==> src/rtl/idelay_load_seq_pkg.sv <==
// Shared constants and state encoding for the IDELAY load sequencer family.
package idelay_load_seq_pkg;

    localparam int unsigned TAP_W      = 5;
    localparam int unsigned SETTLE_MAX = 15;
    localparam int unsigned CNT_W      = 4;

    typedef enum logic [1:0] {
        ST_IDLE = 2'd0,
        ST_LOAD = 2'd1,
        ST_WAIT = 2'd2,
        ST_SET  = 2'd3
    } state_t;

endpackage

==> src/rtl/idelay_load_seq_if.sv <==
// Command handshake between a controller and the IDELAY load sequencer.
interface idelay_load_seq_if
    import idelay_load_seq_pkg::*;
#(
    parameter int unsigned LANE_W = 3
) ();

    logic              cmd_valid;
    logic              cmd_ready;
    logic              cmd_apply;
    logic [LANE_W-1:0] cmd_lane;
    logic [TAP_W-1:0]  cmd_delay;

    modport master (
        output cmd_valid,
        output cmd_apply,
        output cmd_lane,
        output cmd_delay,
        input  cmd_ready
    );

    modport slave (
        input  cmd_valid,
        input  cmd_apply,
        input  cmd_lane,
        input  cmd_delay,
        output cmd_ready
    );

endinterface

==> src/rtl/idelay_load_seq_lane_shadow.sv <==
// One lane's pipe/active tap register pair with its pending flag.
module idelay_lane_shadow
    import idelay_load_seq_pkg::*;
#(
    parameter int unsigned DELAY_VALUE = 0
) (
    input  logic             clk,
    input  logic             rst,
    input  logic             ld,
    input  logic [TAP_W-1:0] data,
    input  logic             apply,
    output logic [TAP_W-1:0] active,
    output logic             pending
);

    logic [TAP_W-1:0] pipe;

    // Load captures into the pipe copy; apply moves a pending pipe value to active.
    always_ff @(posedge clk or posedge rst) begin
        if (rst) begin
            pipe    <= TAP_W'(DELAY_VALUE);
            active  <= TAP_W'(DELAY_VALUE);
            pending <= 1'b0;
        end else if (ld) begin
            pipe    <= data;
            pending <= 1'b1;
        end else if (apply && pending) begin
            active  <= pipe;
            pending <= 1'b0;
        end
    end

endmodule

==> src/rtl/idelay_load_seq.sv <==
// Sequences per-lane IDELAY tap loads and a common settle-then-set apply.
module idelay_load_seq
    import idelay_load_seq_pkg::*;
#(
    parameter int unsigned NUM_LANES   = 8,
    parameter int unsigned LANE_W      = 3,
    parameter int unsigned SETTLE      = 2,
    parameter int unsigned DELAY_VALUE = 0
) (
    input  logic                 clk,
    input  logic                 rst,
    idelay_load_seq_if.slave     cmd,
    output logic [TAP_W-1:0]     dly_data,
    output logic [NUM_LANES-1:0] dly_ld,
    output logic                 dly_set,
    output logic                 done,
    output logic                 err,
    input  logic [LANE_W-1:0]    rd_lane,
    output logic [TAP_W-1:0]     rd_delay,
    output logic [NUM_LANES-1:0] pending
);

    state_t               state, state_n;
    logic [CNT_W-1:0]     cnt, cnt_n;
    logic [NUM_LANES-1:0] ld_n;
    logic                 set_n, done_n, err_n, ready_n;
    logic [TAP_W-1:0]     data_n;
    logic                 apply_c;
    logic                 accept_c;
    logic                 lane_ok_c;
    logic [TAP_W-1:0]     active [NUM_LANES];

    assign accept_c  = cmd.cmd_valid && cmd.cmd_ready;
    assign lane_ok_c = (32'(cmd.cmd_lane) < NUM_LANES);

    // State, settle counter and all registered strobes.
    always_ff @(posedge clk or posedge rst) begin
        if (rst) begin
            state         <= ST_IDLE;
            cnt           <= '0;
            dly_ld        <= '0;
            dly_set       <= 1'b0;
            done          <= 1'b0;
            err           <= 1'b0;
            dly_data      <= '0;
            cmd.cmd_ready <= 1'b1;
        end else begin
            state         <= state_n;
            cnt           <= cnt_n;
            dly_ld        <= ld_n;
            dly_set       <= set_n;
            done          <= done_n;
            err           <= err_n;
            dly_data      <= data_n;
            cmd.cmd_ready <= ready_n;
        end
    end

    // Next state plus next values of the registered strobes.
    always_comb begin
        state_n = state;
        cnt_n   = cnt;
        ld_n    = '0;
        set_n   = 1'b0;
        done_n  = 1'b0;
        err_n   = 1'b0;
        data_n  = dly_data;
        apply_c = 1'b0;
        unique case (state)
            ST_IDLE: begin
                if (accept_c) begin
                    if (cmd.cmd_apply) begin
                        if (pending == '0) begin
                            done_n = 1'b1;
                        end else if (SETTLE == 0) begin
                            state_n = ST_SET;
                            set_n   = 1'b1;
                            done_n  = 1'b1;
                        end else begin
                            state_n = ST_WAIT;
                            cnt_n   = CNT_W'(SETTLE - 1);
                        end
                    end else begin
                        state_n = ST_LOAD;
                        if (lane_ok_c) begin
                            ld_n   = NUM_LANES'(1) << cmd.cmd_lane;
                            data_n = cmd.cmd_delay;
                        end else begin
                            err_n = 1'b1;
                        end
                    end
                end
            end
            ST_LOAD: state_n = ST_IDLE;
            ST_WAIT: begin
                if (cnt == '0) begin
                    state_n = ST_SET;
                    set_n   = 1'b1;
                    done_n  = 1'b1;
                end else begin
                    cnt_n = cnt - CNT_W'(1);
                end
            end
            ST_SET: begin
                state_n = ST_IDLE;
                apply_c = 1'b1;
            end
            default: state_n = ST_IDLE;
        endcase
        ready_n = (state_n == ST_IDLE);
    end

    // Per-lane shadow registers; loads land on the same edge as the ld strobe.
    for (genvar i = 0; i < NUM_LANES; i++) begin : g_lane
        idelay_lane_shadow #(
            .DELAY_VALUE (DELAY_VALUE)
        ) u_shadow (
            .clk     (clk),
            .rst     (rst),
            .ld      (ld_n[i]),
            .data    (cmd.cmd_delay),
            .apply   (apply_c),
            .active  (active[i]),
            .pending (pending[i])
        );
    end

    // Registered readback of the applied tap value.
    always_ff @(posedge clk or posedge rst) begin
        if (rst) begin
            rd_delay <= TAP_W'(DELAY_VALUE);
        end else if (32'(rd_lane) < NUM_LANES) begin
            rd_delay <= active[rd_lane];
        end else begin
            rd_delay <= '0;
        end
    end

endmodule

==> src/flat_wrapper.sv <==
// flat-port wrapper written by rule: the top's interface ports become plain ports
module idelay_load_seq_flat import idelay_load_seq_pkg::*;
#(
    parameter int unsigned NUM_LANES   = 8,
    parameter int unsigned LANE_W      = 3,
    parameter int unsigned SETTLE      = 2,
    parameter int unsigned DELAY_VALUE = 0
)
  (clk, rst, dly_data, dly_ld, dly_set, done, err, rd_lane, rd_delay, pending, cmd_cmd_valid, cmd_cmd_apply, cmd_cmd_lane, cmd_cmd_delay, cmd_cmd_ready);
  idelay_load_seq_if #(.LANE_W(LANE_W)) cmd_i ();
  input  logic clk;
  input  logic rst;
  output logic [TAP_W-1:0] dly_data;
  output logic [NUM_LANES-1:0] dly_ld;
  output logic dly_set;
  output logic done;
  output logic err;
  input  logic [LANE_W-1:0] rd_lane;
  output logic [TAP_W-1:0] rd_delay;
  output logic [NUM_LANES-1:0] pending;
  input wire logic [$bits(cmd_i.cmd_valid)-1:0] cmd_cmd_valid;
  input wire logic [$bits(cmd_i.cmd_apply)-1:0] cmd_cmd_apply;
  input wire logic [$bits(cmd_i.cmd_lane)-1:0] cmd_cmd_lane;
  input wire logic [$bits(cmd_i.cmd_delay)-1:0] cmd_cmd_delay;
  output wire logic [$bits(cmd_i.cmd_ready)-1:0] cmd_cmd_ready;
  assign cmd_i.cmd_valid = cmd_cmd_valid;
  assign cmd_i.cmd_apply = cmd_cmd_apply;
  assign cmd_i.cmd_lane = cmd_cmd_lane;
  assign cmd_i.cmd_delay = cmd_cmd_delay;
  assign cmd_cmd_ready = cmd_i.cmd_ready;
  idelay_load_seq #(.NUM_LANES(NUM_LANES), .LANE_W(LANE_W), .SETTLE(SETTLE), .DELAY_VALUE(DELAY_VALUE)) u_core (.clk(clk), .rst(rst), .cmd(cmd_i), .dly_data(dly_data), .dly_ld(dly_ld), .dly_set(dly_set), .done(done), .err(err), .rd_lane(rd_lane), .rd_delay(rd_delay), .pending(pending));
endmodule
==> config.mk <==
export PLATFORM = ihp-sg13g2
export DESIGN_NAME = idelay_load_seq_flat
export DESIGN_NICKNAME = d
export VERILOG_FILES = /design/src/rtl/idelay_load_seq_pkg.sv /design/src/rtl/idelay_load_seq_if.sv /design/src/rtl/idelay_load_seq_lane_shadow.sv /design/src/rtl/idelay_load_seq.sv /design/src/flat_wrapper.sv
export SDC_FILE = /design/constraint.sdc
export NUM_CORES = 1
export LEC_CHECK = 0
export BUFFER_PORTS_ARGS = -buffer_cell sg13g2_buf_2
export CORE_MARGIN = 20
export CORE_UTILIZATION = 52
export DETAILED_ROUTE_END_ITERATION = 10
export GPL_TIMING_DRIVEN = 0
export PLACE_DENSITY = 0.86
export SLEW_MARGIN = 40
export SYNTH_ARGS = -nofsm -noshare
export SYNTH_HDL_FRONTEND = slang
export SYNTH_SLANG_ARGS = --single-unit
==> constraint.sdc <==
create_clock -name clk -period 2.4 [get_ports clk]
set_input_delay 0.36 -clock clk [delete_from_list [all_inputs] [get_ports clk]]
set_output_delay 0.36 -clock clk [all_outputs]
set_load 0.005 [all_outputs]
==> run summary, run 1 <==
Cell area after synthesis: 8647 um^2
# Post-CTS Setup Buffers: 0
PostCTS Resize Cnt: 0
First-pass GRT wire length: 23,950 um
Final worst-path cycle share: 62.33%
Die area: 28,550 um^2
Highest clock rate: 668.5 MHz
Metal3 wire len: 6863 um
CTS H-tree lvls: 5
Final setup fails: 0
Worst R2R Start: u_core.state[1]
Power Dens Cells: 633.7 nW/um^2
Final hold vios: 0
Failing checks: fanout limit
Hold buffers post-CTS: 0
CP startpoint kind: flip-flop
Max-slew violation count: 0
Net Sw Power: 1.240 mW
Routed length on Metal2: 8515 um
WS Path Type: reg -> reg
Final HPWL DP: 10,690 um
Tapcell Cnt: 0
Class of the worst hold path: in -> reg
CP Data Arrival Time: 1.80 ns
Layout filler cell count: 694
Max-fanout violation count: 1
Die Span Y: 169.0 um
Io pins: 45
Clock network power share: 24.9%
Pint: 5.197 mW
Worst skew pair latency: 0.42 ns
Synth Instances: 321
Syn_nets: 336
Gpl congestion: 0.5331
CTS max path bufs: 3
CTS sink cnt: 115
Post-DR wirelength/cell: 34.47 um
Worst r2r path cells: 8
Remaining DRCs: 0
CTS tree: done
DIE WIDTH: 169.0 um
Via count: 2,994
Footprint of the multi-input gates: 2696 um^2
Synth Warn #: 1
Rows: 33
R2r setup slk: 0.90 ns
Commonest non-fill, non-tap cell in the layout: dfrbpq_1
Core region area: 16,050 um^2
Final cell count without fillers: 453
Root Buffer: buf_4
Reg power frac: 61.1%
Hold Path Depth: 3
Yosys cell types: 31
Seq cells post-synth: 115
WL Metal4: 236 um
Share of layout cells above drive strength 1: 24.50%
Critical path peak fanout: 8
P&R area growth vs syn: 17.48%
# nets final: 457
Starting Density: 53.89%
Vias in the first global route: 3,259
Initial DRC Count: 128
Sw Share: 19.26%
Initial antenna violation count: 0
MaxCap Viol Count: 0
Global Route Usage Sum: 7.635%
Worst-Margin Slew: 0.4197 ns
Drt total wl: 15,610 um
Max IR drop VDD: 5342 uV
Detailed Routing Iterations Pass 1: 4
Largest net degree at the start of global routing: 17
Required time of the critical path: 2.70 ns
RR Endpoint: u_core.g_lane[4].u_shadow.active[4]
P_leak: 452.2 nW
Fin Clk Skew: 0.007293 ns
Post-DRT Antenna Nets: 0
Post-layout minimum cycle time: 1.496 ns
Placed cells: 391
RSZ-0062 raised after global routing: false
Combinational power share: 13.9%
TritonCTS Buffers: 49
PortBufs: 41
Reg area: 5634 um^2
Final TNS setup: 0 ns
Outcome: finished with violations
Seq/Total Area, Yosys: 65.15%
Clk pin slew, worst setup/hold paths: 0.04 ns
Crit end category: flip-flop
Slew Limit Headroom: 83.26%
Via-to-Cell Ratio: 6.609
Critical path destination: u_core.g_lane[4].u_shadow.active[4]
Crit path launch: u_core.state[1]
Most frequent cells in the layout: dfrbpq_1 (115), mux2_1 (90), buf_2 (45)
Syn Area/Cell: 26.94 um^2
Ant diodes: 0
Global route total overflow: 0
-- power groups by stage --
stage | registers (mW) | logic [mW] | clock network (mW)
final | 3.94 | 0.898 | 1.60
after global routing | 3.98 | 0.972 | 1.71
after CTS | 3.93 | 0.904 | 1.61
after detailed placement | 3.95 | 0.891 | 0
after global placement | 3.92 | 0.831 | 0
after floorplan | 3.84 | 0.627 | 0
-- cells in the mapped netlist --
master | number | area, um^2
dfrbpq_1 | 115 | 5634
mux2_1 | 90 | 1633
inv_1 | 14 | 76.20
buf_1 | 10 | 72.58
mux4_1 | 10 | 381.0
o21ai_1 | 10 | 90.72
nand2_1 | 9 | 65.32
buf_4 | 7 | 101.6
nand3_1 | 6 | 54.43
nor2_1 | 5 | 36.29
a21o_1 | 4 | 50.80
a21oi_1 | 4 | 36.29
buf_2 | 4 | 36.29
nand2_2 | 4 | 43.55
nor2b_1 | 3 | 27.22
nor3_1 | 3 | 27.22
nor4_1 | 3 | 32.66
and2_1 | 2 | 18.14
and4_1 | 2 | 29.03
nand2b_1 | 2 | 18.14
nand3b_1 | 2 | 25.40
nand4_1 | 2 | 21.77
or3_1 | 2 | 25.40
buf_8 | 1 | 23.59
nand2b_2 | 1 | 14.52
nor2_2 | 1 | 10.89
nor3_2 | 1 | 16.33
or2_1 | 1 | 9.072
or3_2 | 1 | 14.52
or4_1 | 1 | 14.52
tielo | 1 | 7.258
-- how the worst min path moves through the flow --
| stage | endpoint | startpoint | slack, ns |
|---|---|---|---|
| floorplan | u_core.cnt[3] | u_core.cnt[3] | 0.28 |
| global placement | u_core.cnt[3] | u_core.cnt[3] | 0.29 |
| detailed placement | u_core.g_lane[2].u_shadow.active[3] | u_core.g_lane[2].u_shadow.pipe[3] | 0.31 |
| CTS | u_core.dly_ld[1] | cmd_cmd_lane[0] | 0.13 |
| global route | u_core.g_lane[2].u_shadow.pipe[3] | cmd_cmd_delay[3] | 0.12 |
| finish | u_core.dly_ld[1] | cmd_cmd_lane[0] | 0.14 |
-- critical path, cell delays in order, from the launching register on --
cell and delay, ns:
dfrbpq_1 0.17, buf_2 0.07, buf_1 0.16, and2_1 0.12, buf_2 0.11, buf_8 0.09, buf_1 0.23, nand2_1 0.25
mux2_1 0.18
-- state kept, by name, indices dropped and copies added, names as in the netlist --
register / flops
u_core.dly_data: 5
u_core.dly_ld: 8
u_core.cmd.cmd_ready: 1
u_core.g_lane.u_shadow.pending: 8
u_core.rd_delay: 5
u_core.g_lane.u_shadow.active: 40
u_core.state: 2
u_core.done: 1
u_core.dly_set: 1
u_core.cnt: 4
u_core.g_lane.u_shadow.pipe: 40
-- area by class of cell --
cell class | count | share of cell area (%)
Clock inverter | 13 | 0.6966
Buffer | 22 | 2.304
Timing Repair Buffer | 70 | 5.733
Clock buffer | 49 | 8.430
Multi-Input combinational cell | 169 | 26.54
Inverter | 14 | 0.7680
Sequential cell | 115 | 55.46
Tie cell | 1 | 0.07144
-- cells by family after synthesis --
kind of cell           count (synthesis)  share of synthesized area (%)
and+or+nand+nor                       51                          5.833
other                                  1                        0.08393
muxes                                100                          23.29
AOI/OAI and AO/OA                     18                          2.056
DFF                                  115                          65.15
buffers and inverters                 36                          3.588
-- per-stage QoR --
stage	utilization (%)	setup WS, ns	instance area (um^2)	hold slack (ns)	power (mW)
floorplan	-	0.8242	8649	0.2767	4.467
global placement	56.22	0.4408	9021	0.2901	4.753
detailed placement	57.53	0.8273	9232	0.3068	4.838
CTS	63.31	0.9023	10160	0.1314	6.442
global route	63.31	0.8024	10160	0.1150	6.669
finish	63.31	0.9041	10160	0.1427	6.438
-- per-layer routing --
layer / share of wire, % / GRT usage, %
Metal5: 0 / 0
Metal2: 55 / 19.53
Metal4: 1.5 / 0
Metal3: 44 / 11.92
Power figures use the tool's default switching activity.
==> run 2: changes to the inputs <==
- clock period: 2.4 -> 1.3 ns (I/O delays scaled with it)
==> run 2 against run 1 <==
Against the previous run: die area did not move; clock-buffer cell count did not move; flip-flop and latch count did not move; cell area rose by 1.6%; cell count rose by 2.0%; fmax rose by 21%; register-to-register slack got worse by 0.84 ns; total power rose by 85%; worst hold slack got worse by 0.11 ns; sequential power rose by 85%; highest routed layer is now Metal5; via count rose by 4.2%; the run still ends with fanout limit unresolved.
==> run summary, run 2 (synthesis results as in run 1) <==
Outcome: finished with violations
Failing checks: fanout limit
Global route total overflow: 0
Final worst-path cycle share: 95.10%
Final hold vios: 0
Tapcell Cnt: 0
Via-to-Cell Ratio: 6.751
Io pins: 45
P_leak: 442.6 nW
R2r setup slk: 0.06 ns
Hold slack: 0.03545 ns
Net Sw Power: 2.299 mW
Combinational power share: 14.2%
Placed cells: 391
# nets final: 466
Final setup fails: 0
Clock network power share: 24.7%
RSZ-0062 raised after global routing: false
Final cell count without fillers: 462
WL Metal4: 611 um
CTS max path bufs: 3
Root Buffer: buf_4
Gpl congestion: 0.5284
TritonCTS Buffers: 49
Fin worst setup slack: 0.06375 ns
WS Path Type: reg -> reg
Power Dens Cells: 1155 nW/um^2
Global Route Usage Sum: 7.931%
Remaining DRCs: 0
Top Registers: u_core.g_lane.u_shadow.active x40, u_core.g_lane.u_shadow.pipe x40
Critical path peak fanout: 8
Highest clock rate: 808.9 MHz
CP startpoint kind: flip-flop
Post-layout minimum cycle time: 1.236 ns
Final HPWL DP: 10,880 um
Post-route cell area: 10,320 um^2
Post-DR wirelength/cell: 35.05 um
Final Power: 11.92 mW
Reg power frac: 61.1%
Post-DRT Antenna Nets: 0
CTS tree: done
Commonest non-fill, non-tap cell in the layout: dfrbpq_1
Place WS: -0.2346 ns
Layout filler cell count: 686
Routed length on Metal2: 8838 um
Core region area: 16,050 um^2
Die Span Y: 169.0 um
Critical path destination: u_core.g_lane[7].u_shadow.pipe[4]
Crit path launch: u_core.cmd.cmd_ready
Required time of the critical path: 1.60 ns
Sw Share: 19.29%
Worst R2R Start: u_core.cmd.cmd_ready
Detailed Routing Iterations Pass 1: 4
Worst r2r path cells: 6
Class of the worst hold path: in -> reg
Die area: 28,550 um^2
Max-fanout violation count: 1
Starting Density: 53.89%
Most frequent cells in the layout: dfrbpq_1 (115), mux2_1 (90), buf_2 (46)
Vias in the first global route: 3,315
Initial antenna violation count: 0
CTS sink cnt: 115
Slew Limit Headroom: 84.13%
Pint: 9.616 mW
CTS H-tree lvls: 5
Area post-placement: 9235 um^2
Ant diodes: 0
Worst skew pair latency: 0.43 ns
MaxCap Viol Count: 0
Metal3 wire len: 6742 um
Final TNS setup: 0 ns
Fin Clk Skew: 0.01170 ns
Final Core Density: 64.30%
DIE WIDTH: 169.0 um
Max-slew violation count: 0
P&R area growth vs syn: 19.32%
First-pass GRT wire length: 24,730 um
Drt total wl: 16,190 um
CP Data Arrival Time: 1.54 ns
Crit end category: flip-flop
Largest net degree at the start of global routing: 17
PortBufs: 41
Via count: 3,119
Worst-Margin Slew: 0.3978 ns
Rows: 33
Clk pin slew, worst setup/hold paths: 0.03 ns
Share of layout cells above drive strength 1: 25.11%
Max IR drop VDD: 5676 uV
RR Endpoint: u_core.g_lane[7].u_shadow.pipe[4]
Initial DRC Count: 134
[run 2: worst min path at each step]
| stage | end | from | cells past startpoint |
|---|---|---|---|
| after CTS | u_core.g_lane[2].u_shadow.pipe[0] | cmd_cmd_delay[0] | 2 |
| after floorplan | u_core.dly_ld[1] | cmd_cmd_lane[1] | 1 |
| after global routing | u_core.rd_delay[4] | rd_lane[2] | 2 |
| after global placement | u_core.cnt[3] | u_core.cnt[3] | 2 |
| after detailed placement | u_core.g_lane[4].u_shadow.active[2] | u_core.g_lane[4].u_shadow.pipe[2] | 1 |
| final | u_core.rd_delay[2] | rd_lane[2] | 2 |
[run 2: critical path: stages, from the launching register on]
cell and delay (ns):
dfrbpq_1 0.19, nand2b_2 0.13, nor3_2 0.13, buf_1 0.18, nand4_1 0.20, buf_4 0.15
mux2_1 0.14
[run 2: timing repair]
item,in CTS,in global routing
setup buffers,2,0
endpoints found under the hold margin,5,1
pin swaps,2,2
endpoints found under the setup margin,25,25
gates resized for setup,3,1
hold buffers,6,1
[run 2: layout make-up]
| type | instances | area (um^2) | area share, % |
|---|---|---|---|
| buffer | 22 | 234.1 | 2.268 |
| clock buffer | 49 | 856.4 | 8.300 |
| clock inverter | 13 | 70.76 | 0.6858 |
| inverter | 14 | 81.65 | 0.7913 |
| multi-input combinational | 169 | 2700 | 26.16 |
| sequential | 115 | 5634 | 54.60 |
| tie | 1 | 7.258 | 0.07034 |
| timing repair buffer | 79 | 734.8 | 7.122 |
[run 2: metal layers]
| layer | share of wire, % | up-vias | track usage [%] |
|---|---|---|---|
| Metal4 | 3.8 | 2 | 0.2088 |
| Metal1 | - | 1511 | - |
| Metal2 | 55 | 1507 | 20.88 |
| Metal3 | 42 | 99 | 11.77 |
| Metal5 | 0.0062 | - | 0 |
[run 2: power by group through the flow]
stage / Sequential, mW / Combinational [mW] / Clock [mW]
4_1_cts: 7.26 / 1.68 / 2.94
5_1_grt: 7.37 / 1.84 / 3.15
3_3_place_gp: 7.24 / 1.53 / 0
3_5_place_dp: 7.29 / 1.64 / 0
6_report: 7.28 / 1.69 / 2.95
2_1_floorplan: 7.08 / 1.16 / 0
==> run 3: changes to the inputs <==
- BUFFER_PORTS_ARGS: -buffer_cell sg13g2_buf_2 -> -buffer_cell sg13g2_buf_4
- SYNTH_HIERARCHICAL: default -> 1
==> run 3 against run 2 <==
Against the previous run: the flow finishes with violations (fanout limit, setup timing); core utilization increased by 5.6 points; via count increased by 1.4%; cell count increased by 8.7%; cell area increased by 9.5%; register-to-register slack got worse by 0.21 ns; combinational power increased by 30%; synthesized cell count decreased by 1.9%; non-clock buffer count increased by 44; critical path depth increased by 3; worst setup slack got worse by 0.21 ns; routed wire length increased by 7.6%; critical path type unchanged; critical endpoint is now u_core/g_lane[7].u_shadow/active[3]; largest power group unchanged.
==> run summary, run 3 <==
CTS tree: done
Vias in the first global route: 3,536
DIE WIDTH: 170.2 um
Synth Instances: 315
Post-synth top cells: dfrbpq_1 (115), mux2_1 (50), mux2_2 (41)
Most frequent cells in the layout: dfrbpq_1 (112), buf_4 (86), buf_1 (60)
PortBufs: 41
CP Data Arrival Time: 1.75 ns
Global Route Usage Sum: 8.514%
Starting Density: 54.52%
Detailed Routing Iterations Pass 1: 4
Initial antenna violation count: 0
Via count: 3,163
Final hold vios: 0
Largest net degree at the start of global routing: 17
Global route total overflow: 0
Required time of the critical path: 1.60 ns
Max IR drop VDD: 18,580 uV
Crit end category: flip-flop
Gpl congestion: 0.5416
First-pass GRT wire length: 26,470 um
Hold Path Depth: 3
CTS H-tree lvls: 5
P&R area growth vs syn: 28.18%
Top Registers: u_core/g_lane.u_shadow/active x40, u_core/g_lane.u_shadow/pipe x40
Most numerous cell in the Yosys netlist: dfrbpq_1
Syn_nets: 330
Hold slack: 0.03464 ns
Final HPWL DP: 10,970 um
Power Dens Cells: 1120 nW/um^2
Worst-Margin Slew: 0.3842 ns
Final worst-path cycle share: 111.0%
Seq/Total Area, Yosys: 63.92%
Via-to-Cell Ratio: 6.301
Highest clock rate: 693.3 MHz
Syn Area/Cell: 27.98 um^2
WS Path Type: reg -> reg
Core region area: 16,170 um^2
Max-slew violation count: 0
Root Buffer: buf_4
Post-synth top area share: 63.92%
Worst skew pair latency: 0.43 ns
Post-layout minimum cycle time: 1.442 ns
Seq cells post-synth: 115
Final setup fails: 50
Share of layout cells above drive strength 1: 35.86%
Primary flip-flop cell chosen by synthesis mapping: dfrbpq_1
Place WS: -0.4250 ns
Ant diodes: 0
Combinational power share: 17.3%
Die Span Y: 170.2 um
Fin worst setup slack: -0.1425 ns
Synth Warn #: 12
Yosys cell types: 26
Worst r2r path cells: 9
Cell area after synthesis: 8814 um^2
Top post-synthesis cells by area: dfrbpq_1 (64%), mux2_1 (10%), mux2_2 (9.3%)
Class of the worst hold path: in -> reg
Drt total wl: 17,430 um
Fin Clk Skew: 0.01150 ns
Commonest non-fill, non-tap cell in the layout: dfrbpq_1
MaxCap Viol Count: 0
Area leader, netlist: dfrbpq_1
CTS sink cnt: 115
Clk pin slew, worst setup/hold paths: 0.03 ns
Reg power frac: 59.1%
Tapcell Cnt: 0
Die area: 28,970 um^2
Critical path peak fanout: 5
Remaining DRCs: 0
Sw Share: 19.63%
TritonCTS Buffers: 49
RSZ-0062 raised after global routing: true
Outcome: finished with violations
CP startpoint kind: flip-flop
Clock network power share: 23.6%
Rows: 33
# nets final: 506
Final Core Density: 69.89%
Io pins: 45
CTS max path bufs: 3
Slew Limit Headroom: 84.68%
Pint: 10.17 mW
Failing checks: fanout limit, setup timing
Initial DRC Count: 172
Max-fanout violation count: 1
P_leak: 420.0 nW
Net Sw Power: 2.484 mW
Post-DR wirelength/cell: 34.72 um
Post-DRT Antenna Nets: 0
[run 3: logic make-up (layout without fill, tap and decap cells)]
group,count (synthesis),count (layout),share of synthesized area [%]
buffers and inverters,40,227,5.187
and+or+nand+nor,47,47,5.455
DFF,115,115,63.92
AOI/OAI and AO/OA,11,11,1.462
muxes,101,101,23.90
other,1,1,0.08234
[run 3: power groups by stage]
stage / combinational (mW) / clock, mW / sequential (mW)
finish: 2.19 / 2.98 / 7.48
detailed placement: 1.93 / 0 / 7.50
global placement: 1.84 / 0 / 7.44
CTS: 2.12 / 2.97 / 7.46
global route: 2.34 / 3.18 / 7.59
floorplan: 1.28 / 0 / 7.24
[run 3: layout make-up]
class	instances	area, um^2
repair buffers	128	1573
tie cells	1	7.258
clock inverters	13	70.76
multi-input cells	159	2765
fillers	611	4868
inverters	20	108.9
flip-flops and latches	115	5639
clock buffers	49	856.4
plain buffers	17	277.6
[run 3: worst max-delay path: stages, from the launching register on]
cell and delay (ns):
dfrbpq_2 0.19, nor3_2 0.12, nand3b_1 0.16, or2_2 0.20, buf_4 0.09, nor2_2 0.10
buf_8 0.10, nand3b_1 0.07, buf_4 0.13, mux2_1 0.17
[run 3: metrics by stage]
stage	instance area (um^2)	std cells	TNS, ns	total power [mW]
after floorplan	8825	315	0	8.521
after global placement	9420	356	-7.093	9.279
after detailed placement	9587	379	-13.57	9.434
after CTS	11220	513	-1.260	12.55
after global routing	11300	502	-8.427	13.12
final	11300	502	-4.262	12.65
[run 3: final timing paths]
path                                 startpoint                                   to  slack (ns)
worst max-delay path            u_core/state[1]  u_core/g_lane[7].u_shadow/active[3]       -0.14
min in group asynchronous                   rst    u_core/g_lane[7].u_shadow/pipe[3]        0.05
worst min register to register    u_core/cnt[3]                        u_core/cnt[3]        0.31
max in group asynchronous                   rst                        u_core/cnt[0]        0.05
worst min-delay path            cmd_cmd_lane[1]                     u_core/dly_ld[5]        0.03
worst max register to register  u_core/state[1]  u_core/g_lane[7].u_shadow/active[3]       -0.14
[run 3: routing by layer]
metal   routed length [um]  part of all wire, %  vias to the layer above  GRT usage (%)
Metal5                   0                    0                        -              0
Metal1                   -                    -                     1578              -
Metal4                 972                  5.6                        0         0.3656
Metal3                7479                   43                       94          12.96
Metal2                8974                   51                     1491          21.82
[run 3: timing repair]
item / in CTS / in global routing
endpoints found under the setup margin: 67 / 97
gates resized for setup: 17 / 27
pin swaps: 9 / 9
hold endpoints to repair: 14 / 0
hold buffers: 11 / 0
setup buffers: 63 / 18
